$ cat src/rtl/axi_lite_pkg.sv
// ---------------------------------------------------------------------------
// axi_lite_pkg
// Shared AXI4-Lite types plus the arbiter FSM state and response encodings.
//   addr_t / data_t / strb_t : bus field types
//   resp_t + RESP_*          : xRESP encodings
//   arb_state_t              : sequencing states of axi_lite_rr_arbiter
// ---------------------------------------------------------------------------
package axi_lite_pkg;

  localparam int ADDR_W = 32;
  localparam int DATA_W = 32;
  localparam int STRB_W = DATA_W / 8;

  typedef logic [ADDR_W-1:0] addr_t;
  typedef logic [DATA_W-1:0] data_t;
  typedef logic [STRB_W-1:0] strb_t;

  typedef logic [1:0] resp_t;
  localparam resp_t RESP_OKAY   = 2'b00;
  localparam resp_t RESP_SLVERR = 2'b10;
  localparam resp_t RESP_DECERR = 2'b11;

  typedef enum logic [2:0] {
    ARB_IDLE  = 3'd0,
    ARB_RADDR = 3'd1,
    ARB_RDATA = 3'd2,
    ARB_WADDR = 3'd3,
    ARB_WRESP = 3'd4,
    ARB_RESP  = 3'd5
  } arb_state_t;

endpackage

$ cat src/rtl/axi_lite_if.sv
// ---------------------------------------------------------------------------
// axi_lite_if
// AXI4-Lite signal bundle (no prot/cache sidebands).
//   master modport : drives AR/AW/W valids+payload, rready, bready
//   slave  modport : mirror image
// ---------------------------------------------------------------------------
interface axi_lite_if;
  import axi_lite_pkg::*;

  addr_t araddr;
  logic  arvalid;
  logic  arready;
  data_t rdata;
  resp_t rresp;
  logic  rvalid;
  logic  rready;
  addr_t awaddr;
  logic  awvalid;
  logic  awready;
  data_t wdata;
  strb_t wstrb;
  logic  wvalid;
  logic  wready;
  resp_t bresp;
  logic  bvalid;
  logic  bready;

  modport master (
    output araddr, arvalid, input arready,
    input  rdata, rresp, rvalid, output rready,
    output awaddr, awvalid, input awready,
    output wdata, wstrb, wvalid, input wready,
    input  bresp, bvalid, output bready
  );

  modport slave (
    input  araddr, arvalid, output arready,
    output rdata, rresp, rvalid, input rready,
    input  awaddr, awvalid, output awready,
    input  wdata, wstrb, wvalid, output wready,
    output bresp, bvalid, input bready
  );

endinterface

$ cat src/rtl/rr_arbiter.sv
// ---------------------------------------------------------------------------
// rr_arbiter
// Pure combinational round-robin picker. Searches req starting at
// rr_ptr+1 (wrapping modulo NUM_REQ) and grants the first set bit.
//   req       : request vector
//   rr_ptr    : index of the last granted requester
//   enable    : gates all grant outputs
//   grant     : one-hot grant
//   grant_idx : index of the winner (valid when any_grant)
//   any_grant : a winner exists and enable is high
// ---------------------------------------------------------------------------
module rr_arbiter #(
  parameter int NUM_REQ = 4,
  parameter int ID_W    = $clog2(NUM_REQ)
) (
  input  logic [NUM_REQ-1:0] req,
  input  logic [ID_W-1:0]    rr_ptr,
  input  logic               enable,
  output logic [NUM_REQ-1:0] grant,
  output logic [ID_W-1:0]    grant_idx,
  output logic               any_grant
);

  logic [ID_W-1:0] cand_s;
  logic [ID_W-1:0] idx_s;
  logic            found_s;

  // Rotating priority search; the first hit after rr_ptr wins.
  always_comb begin
    cand_s  = '0;
    idx_s   = '0;
    found_s = 1'b0;
    grant   = '0;
    for (int i = 1; i <= NUM_REQ; i++) begin
      cand_s = ID_W'((int'(rr_ptr) + i) % NUM_REQ);
      if (!found_s && req[cand_s]) begin
        found_s = 1'b1;
        idx_s   = cand_s;
      end else begin
        found_s = found_s;
      end
    end
    any_grant = found_s & enable;
    grant_idx = idx_s;
    if (any_grant) begin
      grant[idx_s] = 1'b1;
    end else begin
      grant = '0;
    end
  end

endmodule

$ cat src/rtl/axi_lite_rr_arbiter.sv
// ---------------------------------------------------------------------------
// axi_lite_rr_arbiter
// Shares one AXI4-Lite master port among NUM_REQ command requesters with
// round-robin arbitration; exactly one bus transaction is outstanding.
//   aclk, areset_n          : clock, async active-low reset
//   m_axi_lite              : shared AXI4-Lite master port
//   req_valid/ready         : per-requester command handshake (ready one-hot)
//   req_write/addr/wdata/wstrb : command payload
//   rsp_valid               : one-hot, one-cycle completion pulse
//   rsp_rdata / rsp_resp    : read data (0 for writes) and xRESP
//   busy                    : transaction in progress
//   grant_id                : current or last granted requester
// ---------------------------------------------------------------------------
module axi_lite_rr_arbiter
  import axi_lite_pkg::*;
#(
  parameter int NUM_REQ = 4,
  parameter int ID_W    = $clog2(NUM_REQ)
) (
  input  logic                          aclk,
  input  logic                          areset_n,
  axi_lite_if.master                    m_axi_lite,
  input  logic [NUM_REQ-1:0]            req_valid,
  output logic [NUM_REQ-1:0]            req_ready,
  input  logic [NUM_REQ-1:0]            req_write,
  input  addr_t [NUM_REQ-1:0]           req_addr,
  input  data_t [NUM_REQ-1:0]           req_wdata,
  input  logic [NUM_REQ-1:0][STRB_W-1:0] req_wstrb,
  output logic [NUM_REQ-1:0]            rsp_valid,
  output data_t                         rsp_rdata,
  output resp_t                         rsp_resp,
  output logic                          busy,
  output logic [ID_W-1:0]               grant_id
);

  arb_state_t           state_r;
  logic [ID_W-1:0]      rr_ptr_r;
  logic [ID_W-1:0]      grant_id_r;
  logic                 busy_r;
  logic [NUM_REQ-1:0]   rsp_valid_r;
  data_t                rsp_rdata_r;
  resp_t                rsp_resp_r;
  addr_t                araddr_r;
  logic                 arvalid_r;
  logic                 rready_r;
  addr_t                awaddr_r;
  logic                 awvalid_r;
  data_t                wdata_r;
  strb_t                wstrb_r;
  logic                 wvalid_r;
  logic                 bready_r;
  logic                 aw_done_r;
  logic                 w_done_r;

  logic [NUM_REQ-1:0]   grant_s;
  logic [ID_W-1:0]      grant_idx_s;
  logic                 any_grant_s;
  logic                 aw_hs_s;
  logic                 w_hs_s;

  rr_arbiter #(
    .NUM_REQ (NUM_REQ),
    .ID_W    (ID_W)
  ) u_rr_arbiter (
    .req       (req_valid),
    .rr_ptr    (rr_ptr_r),
    .enable    (state_r == ARB_IDLE),
    .grant     (grant_s),
    .grant_idx (grant_idx_s),
    .any_grant (any_grant_s)
  );

  assign aw_hs_s = awvalid_r & m_axi_lite.awready;
  assign w_hs_s  = wvalid_r & m_axi_lite.wready;

  // Sequencer: grant, drive one AXI transaction, pulse the response.
  always_ff @(posedge aclk or negedge areset_n) begin
    if (!areset_n) begin
      state_r     <= ARB_IDLE;
      rr_ptr_r    <= ID_W'(NUM_REQ - 1);
      grant_id_r  <= '0;
      busy_r      <= 1'b0;
      rsp_valid_r <= '0;
      rsp_rdata_r <= '0;
      rsp_resp_r  <= RESP_OKAY;
      araddr_r    <= '0;
      arvalid_r   <= 1'b0;
      rready_r    <= 1'b0;
      awaddr_r    <= '0;
      awvalid_r   <= 1'b0;
      wdata_r     <= '0;
      wstrb_r     <= '0;
      wvalid_r    <= 1'b0;
      bready_r    <= 1'b0;
      aw_done_r   <= 1'b0;
      w_done_r    <= 1'b0;
    end else begin
      rsp_valid_r <= '0;
      case (state_r)
        ARB_IDLE: begin
          if (any_grant_s) begin
            rr_ptr_r   <= grant_idx_s;
            grant_id_r <= grant_idx_s;
            busy_r     <= 1'b1;
            if (req_write[grant_idx_s]) begin
              state_r   <= ARB_WADDR;
              awvalid_r <= 1'b1;
              awaddr_r  <= req_addr[grant_idx_s];
              wvalid_r  <= 1'b1;
              wdata_r   <= req_wdata[grant_idx_s];
              wstrb_r   <= req_wstrb[grant_idx_s];
              aw_done_r <= 1'b0;
              w_done_r  <= 1'b0;
            end else begin
              state_r   <= ARB_RADDR;
              arvalid_r <= 1'b1;
              araddr_r  <= req_addr[grant_idx_s];
            end
          end
        end
        ARB_RADDR: begin
          if (m_axi_lite.arready) begin
            arvalid_r <= 1'b0;
            araddr_r  <= '0;
            rready_r  <= 1'b1;
            state_r   <= ARB_RDATA;
          end
        end
        ARB_RDATA: begin
          if (m_axi_lite.rvalid) begin
            rready_r                <= 1'b0;
            rsp_rdata_r             <= m_axi_lite.rdata;
            rsp_resp_r              <= m_axi_lite.rresp;
            rsp_valid_r[grant_id_r] <= 1'b1;
            state_r                 <= ARB_RESP;
          end
        end
        ARB_WADDR: begin
          // AW and W retire independently; payload is zeroed once accepted.
          if (aw_hs_s) begin
            awvalid_r <= 1'b0;
            awaddr_r  <= '0;
            aw_done_r <= 1'b1;
          end
          if (w_hs_s) begin
            wvalid_r <= 1'b0;
            wdata_r  <= '0;
            wstrb_r  <= '0;
            w_done_r <= 1'b1;
          end
          if ((aw_done_r || aw_hs_s) && (w_done_r || w_hs_s)) begin
            bready_r <= 1'b1;
            state_r  <= ARB_WRESP;
          end
        end
        ARB_WRESP: begin
          if (m_axi_lite.bvalid) begin
            bready_r                <= 1'b0;
            rsp_rdata_r             <= '0;
            rsp_resp_r              <= m_axi_lite.bresp;
            rsp_valid_r[grant_id_r] <= 1'b1;
            state_r                 <= ARB_RESP;
          end
        end
        ARB_RESP: begin
          busy_r  <= 1'b0;
          state_r <= ARB_IDLE;
        end
        default: begin
          arvalid_r <= 1'b0;
          rready_r  <= 1'b0;
          awvalid_r <= 1'b0;
          wvalid_r  <= 1'b0;
          bready_r  <= 1'b0;
          busy_r    <= 1'b0;
          state_r   <= ARB_IDLE;
        end
      endcase
    end
  end

  assign req_ready  = grant_s;
  assign rsp_valid  = rsp_valid_r;
  assign rsp_rdata  = rsp_rdata_r;
  assign rsp_resp   = rsp_resp_r;
  assign busy       = busy_r;
  assign grant_id   = grant_id_r;

  assign m_axi_lite.araddr  = araddr_r;
  assign m_axi_lite.arvalid = arvalid_r;
  assign m_axi_lite.rready  = rready_r;
  assign m_axi_lite.awaddr  = awaddr_r;
  assign m_axi_lite.awvalid = awvalid_r;
  assign m_axi_lite.wdata   = wdata_r;
  assign m_axi_lite.wstrb   = wstrb_r;
  assign m_axi_lite.wvalid  = wvalid_r;
  assign m_axi_lite.bready  = bready_r;

endmodule
$ cat src/flat_wrapper.sv
// flat-port wrapper written by rule: the top's interface ports become plain ports
module axi_lite_rr_arbiter_flat import axi_lite_pkg::*;
#(
  parameter int NUM_REQ = 4,
  parameter int ID_W    = $clog2(NUM_REQ)
)
  (aclk, areset_n, req_valid, req_ready, req_write, req_addr, req_wdata, req_wstrb, rsp_valid, rsp_rdata, rsp_resp, busy, grant_id, m_axi_lite_araddr, m_axi_lite_arvalid, m_axi_lite_arready, m_axi_lite_rdata, m_axi_lite_rresp, m_axi_lite_rvalid, m_axi_lite_rready, m_axi_lite_awaddr, m_axi_lite_awvalid, m_axi_lite_awready, m_axi_lite_wdata, m_axi_lite_wstrb, m_axi_lite_wvalid, m_axi_lite_wready, m_axi_lite_bresp, m_axi_lite_bvalid, m_axi_lite_bready);
  axi_lite_if m_axi_lite_i ();
  input  logic aclk;
  input  logic areset_n;
  input  logic [NUM_REQ-1:0] req_valid;
  output logic [NUM_REQ-1:0] req_ready;
  input  logic [NUM_REQ-1:0] req_write;
  input  addr_t [NUM_REQ-1:0] req_addr;
  input  data_t [NUM_REQ-1:0] req_wdata;
  input  logic [NUM_REQ-1:0][STRB_W-1:0] req_wstrb;
  output logic [NUM_REQ-1:0] rsp_valid;
  output data_t rsp_rdata;
  output resp_t rsp_resp;
  output logic busy;
  output logic [ID_W-1:0] grant_id;
  output wire logic [$bits(m_axi_lite_i.araddr)-1:0] m_axi_lite_araddr;
  output wire logic [$bits(m_axi_lite_i.arvalid)-1:0] m_axi_lite_arvalid;
  input wire logic [$bits(m_axi_lite_i.arready)-1:0] m_axi_lite_arready;
  input wire logic [$bits(m_axi_lite_i.rdata)-1:0] m_axi_lite_rdata;
  input wire logic [$bits(m_axi_lite_i.rresp)-1:0] m_axi_lite_rresp;
  input wire logic [$bits(m_axi_lite_i.rvalid)-1:0] m_axi_lite_rvalid;
  output wire logic [$bits(m_axi_lite_i.rready)-1:0] m_axi_lite_rready;
  output wire logic [$bits(m_axi_lite_i.awaddr)-1:0] m_axi_lite_awaddr;
  output wire logic [$bits(m_axi_lite_i.awvalid)-1:0] m_axi_lite_awvalid;
  input wire logic [$bits(m_axi_lite_i.awready)-1:0] m_axi_lite_awready;
  output wire logic [$bits(m_axi_lite_i.wdata)-1:0] m_axi_lite_wdata;
  output wire logic [$bits(m_axi_lite_i.wstrb)-1:0] m_axi_lite_wstrb;
  output wire logic [$bits(m_axi_lite_i.wvalid)-1:0] m_axi_lite_wvalid;
  input wire logic [$bits(m_axi_lite_i.wready)-1:0] m_axi_lite_wready;
  input wire logic [$bits(m_axi_lite_i.bresp)-1:0] m_axi_lite_bresp;
  input wire logic [$bits(m_axi_lite_i.bvalid)-1:0] m_axi_lite_bvalid;
  output wire logic [$bits(m_axi_lite_i.bready)-1:0] m_axi_lite_bready;
  assign m_axi_lite_araddr = m_axi_lite_i.araddr;
  assign m_axi_lite_arvalid = m_axi_lite_i.arvalid;
  assign m_axi_lite_i.arready = m_axi_lite_arready;
  assign m_axi_lite_i.rdata = m_axi_lite_rdata;
  assign m_axi_lite_i.rresp = m_axi_lite_rresp;
  assign m_axi_lite_i.rvalid = m_axi_lite_rvalid;
  assign m_axi_lite_rready = m_axi_lite_i.rready;
  assign m_axi_lite_awaddr = m_axi_lite_i.awaddr;
  assign m_axi_lite_awvalid = m_axi_lite_i.awvalid;
  assign m_axi_lite_i.awready = m_axi_lite_awready;
  assign m_axi_lite_wdata = m_axi_lite_i.wdata;
  assign m_axi_lite_wstrb = m_axi_lite_i.wstrb;
  assign m_axi_lite_wvalid = m_axi_lite_i.wvalid;
  assign m_axi_lite_i.wready = m_axi_lite_wready;
  assign m_axi_lite_i.bresp = m_axi_lite_bresp;
  assign m_axi_lite_i.bvalid = m_axi_lite_bvalid;
  assign m_axi_lite_bready = m_axi_lite_i.bready;
  axi_lite_rr_arbiter #(.NUM_REQ(NUM_REQ), .ID_W(ID_W)) u_core (.aclk(aclk), .areset_n(areset_n), .m_axi_lite(m_axi_lite_i), .req_valid(req_valid), .req_ready(req_ready), .req_write(req_write), .req_addr(req_addr), .req_wdata(req_wdata), .req_wstrb(req_wstrb), .rsp_valid(rsp_valid), .rsp_rdata(rsp_rdata), .rsp_resp(rsp_resp), .busy(busy), .grant_id(grant_id));
endmodule
$ cat config.mk
export PLATFORM = asap7
export DESIGN_NAME = axi_lite_rr_arbiter_flat
export DESIGN_NICKNAME = d
export VERILOG_FILES = /design/src/rtl/axi_lite_pkg.sv /design/src/rtl/axi_lite_if.sv /design/src/rtl/rr_arbiter.sv /design/src/rtl/axi_lite_rr_arbiter.sv /design/src/flat_wrapper.sv
export SDC_FILE = /design/constraint.sdc
export NUM_CORES = 1
export LEC_CHECK = 0
export BUFFER_PORTS_ARGS = -buffer_cell BUFx2_ASAP7_75t_R
export CORE_ASPECT_RATIO = 0.75
export CORE_MARGIN = 0.75
export CORE_UTILIZATION = 50
export CORNER = TC
export DETAILED_ROUTE_END_ITERATION = 8
export GPL_TIMING_DRIVEN = 0
export HOLD_SLACK_MARGIN = 12.0
export PLACE_DENSITY = 0.82
export SLEW_MARGIN = 20
export SYNTH_ARGS = -nofsm -noshare
export SYNTH_HDL_FRONTEND = slang
export SYNTH_SLANG_ARGS = --single-unit
$ cat constraint.sdc
# times in ps, capacitances in fF
create_clock -name aclk -period 410 [get_ports aclk]
set_clock_uncertainty 5 [all_clocks]
set_input_delay 61.5 -clock aclk [delete_from_list [all_inputs] [get_ports aclk]]
set_output_delay 61.5 -clock aclk [all_outputs]
set_load 2 [all_outputs]
Yosys cells after proc, flatten, opt, wreduce, memory -nomap -nowiden:

Index checks and enable logic that the tools add are counted.

* input port bits: 323
* register bits after elaboration: 153
* output and inout port bits: 150

* equal/unequal tests: 14
* reduce and logical (&&, ||, !) cells: 32
* muxes and demuxes: 85
* add/sub/neg operators: 4
* bitwise logic cells: 8
* magnitude comparators: 8

Operators with widths (number)
* $mux 32: 13
* $pmux 32 s2: 4
* $bmux 32 s2: 2
* $mux 4: 7
* $mux 1: 27
* $reduce_and 4->1: 6
* $reduce_or 4->1: 5
* $lt 2x3->1 const B: 6
* $pmux 4 s2: 2
* $mux 3: 5
* $pmux 1 s3: 5
* $pmux 3 s5: 1
* $mux 2: 7
* $bmux 1 s2: 5
* $ne 2x1->1 const B: 5
* $reduce_and 3->1: 3
* $bmux 4 s2: 1
* $ne 2x2->1 const B: 4
* $eq 3x2->1 const B: 2
* $eq 3x3->1 const B: 2
* $logic_and 1x1->1: 6
* $pmux 1 s2: 3
* $reduce_bool 2->1: 3
* $not 1->1: 5
* 12 further kinds: 22

Logic depth before layout (Yosys ltp):

* depth in word-level cells: 18
* gate-level depth with buffers: 10
* gate-level depth less buffers: 7

By module:

A second synthesis with hierarchy kept.

* cell total of the unflattened synthesis: 1106
* area total of the unflattened synthesis: 146.164 um^2

By module, submodules not included
* axi_lite_rr_arbiter: area each 142.913 um^2, times used 1, cells an instance 1075
* rr_arbiter: area each 3.251 um^2, times used 1, cells an instance 31

Least setup slack after synthesis:

No wires, ideal clock.

* kind: register to register
* from: register u_core.rr_ptr_r[0]
* to: register u_core.awaddr_r[13], in the netlist u_core.m_axi_lite.awaddr[13]
* period minus slack after synthesis: 366.0 ps
* arrival: 334.1 ps
* stages on the path, launching flop included: 11
* setup time: 26.9 ps
* setup slack: 44.0 ps
* path buffers: 3
* cell sequence: DFFASRHQNx1 -> AND2x2 -> OR3x1 -> NAND2x2 -> BUFx3 -> BUFx6f -> BUFx2 -> AOI21x1 -> AO21x1 -> OR3x1 -> OAI21x1

* cells in the longest elaborated chain, start to end: 18
* elaborated cells on any way between the ends: 37

Ends and longest elaborated chain
* start, declared: line axi_lite_rr_arbiter.sv:37 `logic [ID_W-1:0] rr_ptr_r;`
* start signal, assigned: line axi_lite_rr_arbiter.sv:80 `rr_ptr_r <= ID_W'(NUM_REQ - 1);`
* start signal, assigned: line axi_lite_rr_arbiter.sv:102 `rr_ptr_r <= grant_idx_s;`
* $add 2x1->2: line rr_arbiter.sv:35 `cand_s = ID_W'((int'(rr_ptr) + i) % NUM_REQ);`
* $bmux 1 s2: line rr_arbiter.sv:36 `if (!found_s && req[cand_s]) begin`
* $mux 1 (implied by the code): line rr_arbiter.sv:36
* $mux 1: line rr_arbiter.sv:36
* $logic_not 1->1: line rr_arbiter.sv:36
* $logic_and 1x1->1: line rr_arbiter.sv:36
* $mux 1: line rr_arbiter.sv:36
* $logic_not 1->1: line rr_arbiter.sv:36
* (+2 left out)
* $logic_not 1->1: line rr_arbiter.sv:36
* $logic_and 1x1->1: line rr_arbiter.sv:36
* $mux 2: line rr_arbiter.sv:36
* $bmux 32 s2: line axi_lite_rr_arbiter.sv:108 `awaddr_r <= req_addr[grant_idx_s];`
* $mux 32 (implied by the code): line axi_lite_rr_arbiter.sv:108
* $mux 32: line axi_lite_rr_arbiter.sv:105 `if (req_write[grant_idx_s]) begin`
* $mux 32: line axi_lite_rr_arbiter.sv:101 `if (any_grant_s) begin`
* $pmux 32 s2: line axi_lite_rr_arbiter.sv:99 `case (state_r)`
* end signal, assigned: line axi_lite_rr_arbiter.sv:108
* end, declared: line axi_lite_rr_arbiter.sv:46 `addr_t awaddr_r;`

Several ways; a longest one is shown, not always the timed one. The select of a mux whose other input is x is not followed.
A chain may end at the register's enable or synchronous reset.

Final worst setup path:

* from: register u_core.rr_ptr_r[0]
* to: register u_core.awaddr_r[15], in the netlist u_core.m_axi_lite.awaddr[15]

The elaborated chain is that of the path after synthesis.

==> impl_metrics.py <==
metrics = {
    "status": {
        "outcome": "finished clean",
    },
    "placed_design": {
        "place.gp.congestion": 0.635,
        "place_ws_ps": -4.51,
        "hpwl_mm": 3.58,
        "dpl_cell_area_um2": 189,
        "dp_cells": 1841,
        "portBuffers": 472,
    },
    "route": {
        "route.final.wire_length_mm": 4.59,
        "ant_nets": 0,
        "vias": 14500,
        "drt-pass1-iter-count": 4,
        "wl_per_cell_um": 2.35,
        "drc": 0,
        "first_iter_violations": 399,
        "vias_per_cell": 7.42,
    },
    "layout": {
        "fin_nets": 2154,
        "regArea_um2": 58.0,
        "fin_area_um2": 202,
        "stdcell_count": 1952,
        "area_growth_pct": 40.0,
        "fillCellCount": 1548,
        "layout_common_cells": "630 x BUFx2, 184 x OR3x1, 159 x INVx1",
        "diodes": 0,
        "drive_gt1_share_pct": 41.7,
        "layout_commonest_cell": "BUFx2",
        "multi_input_area_um2": 70.2,
    },
    "pwr": {
        "ir_worst_vdd_uv": 5320,
        "p_leak_nw": 146,
        "clkPwrFrac_pct": 11.9,
        "power_frac_seq_pct": 23.7,
        "switchingPower_w": 0.00150,
        "pwr-share-comb_pct": 64.4,
        "power_w": 0.00337,
        "cellPowerDensity_nw_per_um2": 16700,
        "power.internal_w": 0.00186,
        "p_sw_share_pct": 44.6,
    },
    "clocking": {
        "clk_latency_ps": 86,
        "h-tree-depth": 4,
        "cts_sinks": 153,
        "cts-root-buf": "BUFx4",
        "cts-buffers-inserted": 17,
        "clk_pin_slew_worst_paths_ps": 22,
        "cts.path.max_buffers": 2,
        "cts_tree": "built",
    },
    "global_routing": {
        "gr-total-overflow": 0,
        "groute.usage.overall_pct": 15.7,
        "grt_pass1_wl_mm": 6.89,
        "grt_max_degree": 63,
        "grt_pass1_vias": 13400,
    },
    "floorplan": {
        "core_area_um2": 285,
        "start_util_pct": 50.6,
        "die_h_um": 16.2,
        "die_x_um": 21.1,
        "num_rows": 54,
        "ios": 473,
        "dieArea_um2": 342,
    },
    "yosys": {
        "syn_area_per_cell_um2": 0.130,
        "synth_cell_types": 35,
        "synth_warnings": 1,
        "syn_inst": 1107,
        "synth_flop_cell": "DFFASRHQNx1",
        "synth_top_area_share_pct": 40.2,
        "netlist_area_um2": 144,
        "yosysTopAreaCell": "DFFASRHQNx1",
        "ys_seq_area_share_pct": 40.2,
        "synth_area_leaders": "DFFASRHQNx1 40%, OR3x1 11%, AND3x1 6.6%, BUFx2 4.9%, INVx1 4.8%",
        "async_flop_share_pct": 100,
        "ys_ff_latch": 153,
    },
    "worst_setup_path": {
        "worstSetupPathType": "register to register",
        "crit_path_start_kind": "register",
        "cp.required_ps": 470,
        "critical_path.endpoint_type": "register",
        "path_max_fanout": 10,
        "crit_slowest_cell": "DFFASRHQNx1",
        "r2r_slack_ps": 8,
        "cpPeakStageDelay_ps": 65,
        "cp_cell_sequence": "AND2x2 -> OR3x1 -> NAND2x2 -> BUFx3 -> BUFx2 -> BUFx2 -> AOI211x1 -> AO21x1 -> OR3x1 -> OAI21x1",
        "crit_arrival_ps": 462,
    },
    "timing": {
        "period_minus_slack_ps": 402,
        "hold_violations": 0,
        "max_slew.worst_pin.slew_ps": 189,
        "maxSlewHeadroom_pct": 40.9,
        "clock.fmax_mhz": 2490,
        "rsz0062_at_grt": "no",
        "maxSlewViolCount": 0,
        "fin_ws_ps": 8.21,
        "min_period_over_period_pct": 98.0,
        "setup_viol": 0,
    },
    "hold_path": {
        "hold_class": "input pin to register",
    },
    "flow_run": {
        "cap_violations": 0,
    },
}
layout make-up:
cell class,count,area share [%]
Buffer,105,4.55
Clock buffer,18,1.71
Clock inverter,14,1.19
Inverter,161,3.51
Multi-Input combinational cell,683,34.8
Sequential cell,153,28.7
Tap cell,108,1.56
Tie cell,153,3.32
Timing Repair Buffer,557,20.6
logic make-up after synthesis:
kind of cell	count (synthesis)	synth area share (%)
flip-flops	153	40.2
other	1	0.0304
AO/OA/AOI/OAI	282	23.6
AND/OR/NAND/NOR	400	25.0
XOR/XNOR	1	0.111
buffers and inverters	270	11.1
state kept, by name (all words and copies together) (netlist names), 3 cells and up:
signal and count:
u_core.rsp_valid 4, u_core.m_axi_lite.wstrb 4, u_core.m_axi_lite.wdata 32, u_core.rsp_rdata 32, u_core.m_axi_lite.araddr 32, u_core.state_r 3
u_core.m_axi_lite.awaddr 32
Yosys cell counts, types with 3 or more instances:
library cell and n:
INVx1 159, AOI21x1 42, BUFx2 97, BUFx6f 3
OR3x1 184, DFFASRHQNx1 153, OA21x2 11, AO32x1 39
AND2x2 49, AOI211x1 33, BUFx3 5, AO21x1 77
OAI21x1 36, AND4x1 37, AND3x1 108, BUFx12f 3
OAI22x1 32, NOR2x1 6, NAND2x1 10
worst paths after layout:
path | endpoint | start | cells past startpoint
worst max-delay path | u_core.m_axi_lite.awaddr[15] | u_core.rr_ptr_r[0] | 10
worst min-delay path | u_core.m_axi_lite.araddr[16] | req_addr[48] | 4
worst max register to register | u_core.m_axi_lite.awaddr[15] | u_core.rr_ptr_r[0] | 10
worst min register to register | u_core.m_axi_lite.awaddr[1] | u_core.m_axi_lite.awaddr[1] | 1
max in group asynchronous | u_core.rsp_rdata[0] | areset_n | 5
min in group asynchronous | u_core.m_axi_lite.araddr[7] | areset_n | 4
per-stage QoR:
step                      setup TNS, ps  hold WS [ps]  utilization, %
after floorplan                       0          29.8               -
after global placement             -102          51.1            66.1
after detailed placement          -10.3          51.6            66.4
after CTS                             0          12.1            70.0
after global routing                  0          12.1            70.8
final                                 0          15.0            70.8
critical path: cells and delay by family, from the launching register on:
kind            cells  cell delay (ps)
compound gates      3               74
buf+inv             3              112
flops               1               65
simple gates        4              122
power by group through the flow:
stage	Sequential, W	Combinational [W]	Clock [W]
floorplan	0.000792	0.00158	0
global placement	0.000805	0.00206	0
detailed placement	0.000809	0.00208	0
CTS	0.000797	0.00211	0.000403
global route	0.000807	0.00225	0.000418
finish	0.000798	0.00217	0.000400
routing by layer:
metal / vias up / wire, um / GRT usage [%] / part of all wire (%)
M7: - / 2 / 0 / 0.044
M6: 2 / 0 / 0 / 0
M2: 7385 / 1560 / 36.6 / 34
M4: 320 / 735 / 7.26 / 16
M1: 5167 / - / - / -
M3: 1597 / 2030 / 29.1 / 44
M5: 4 / 258 / 4.78 / 5.6
repair_timing:
action | in CTS | in global routing
cloned | 0 | 1
pin swaps | 2 | 4
endpoints found under the hold margin | 89 | 15
hold buffers | 55 | 17
gates resized for setup | 14 | 12
setup buffers | 4 | 6
setup endpoints to repair | 4 | 4
Note: power is estimated with default switching activity, not from simulation.
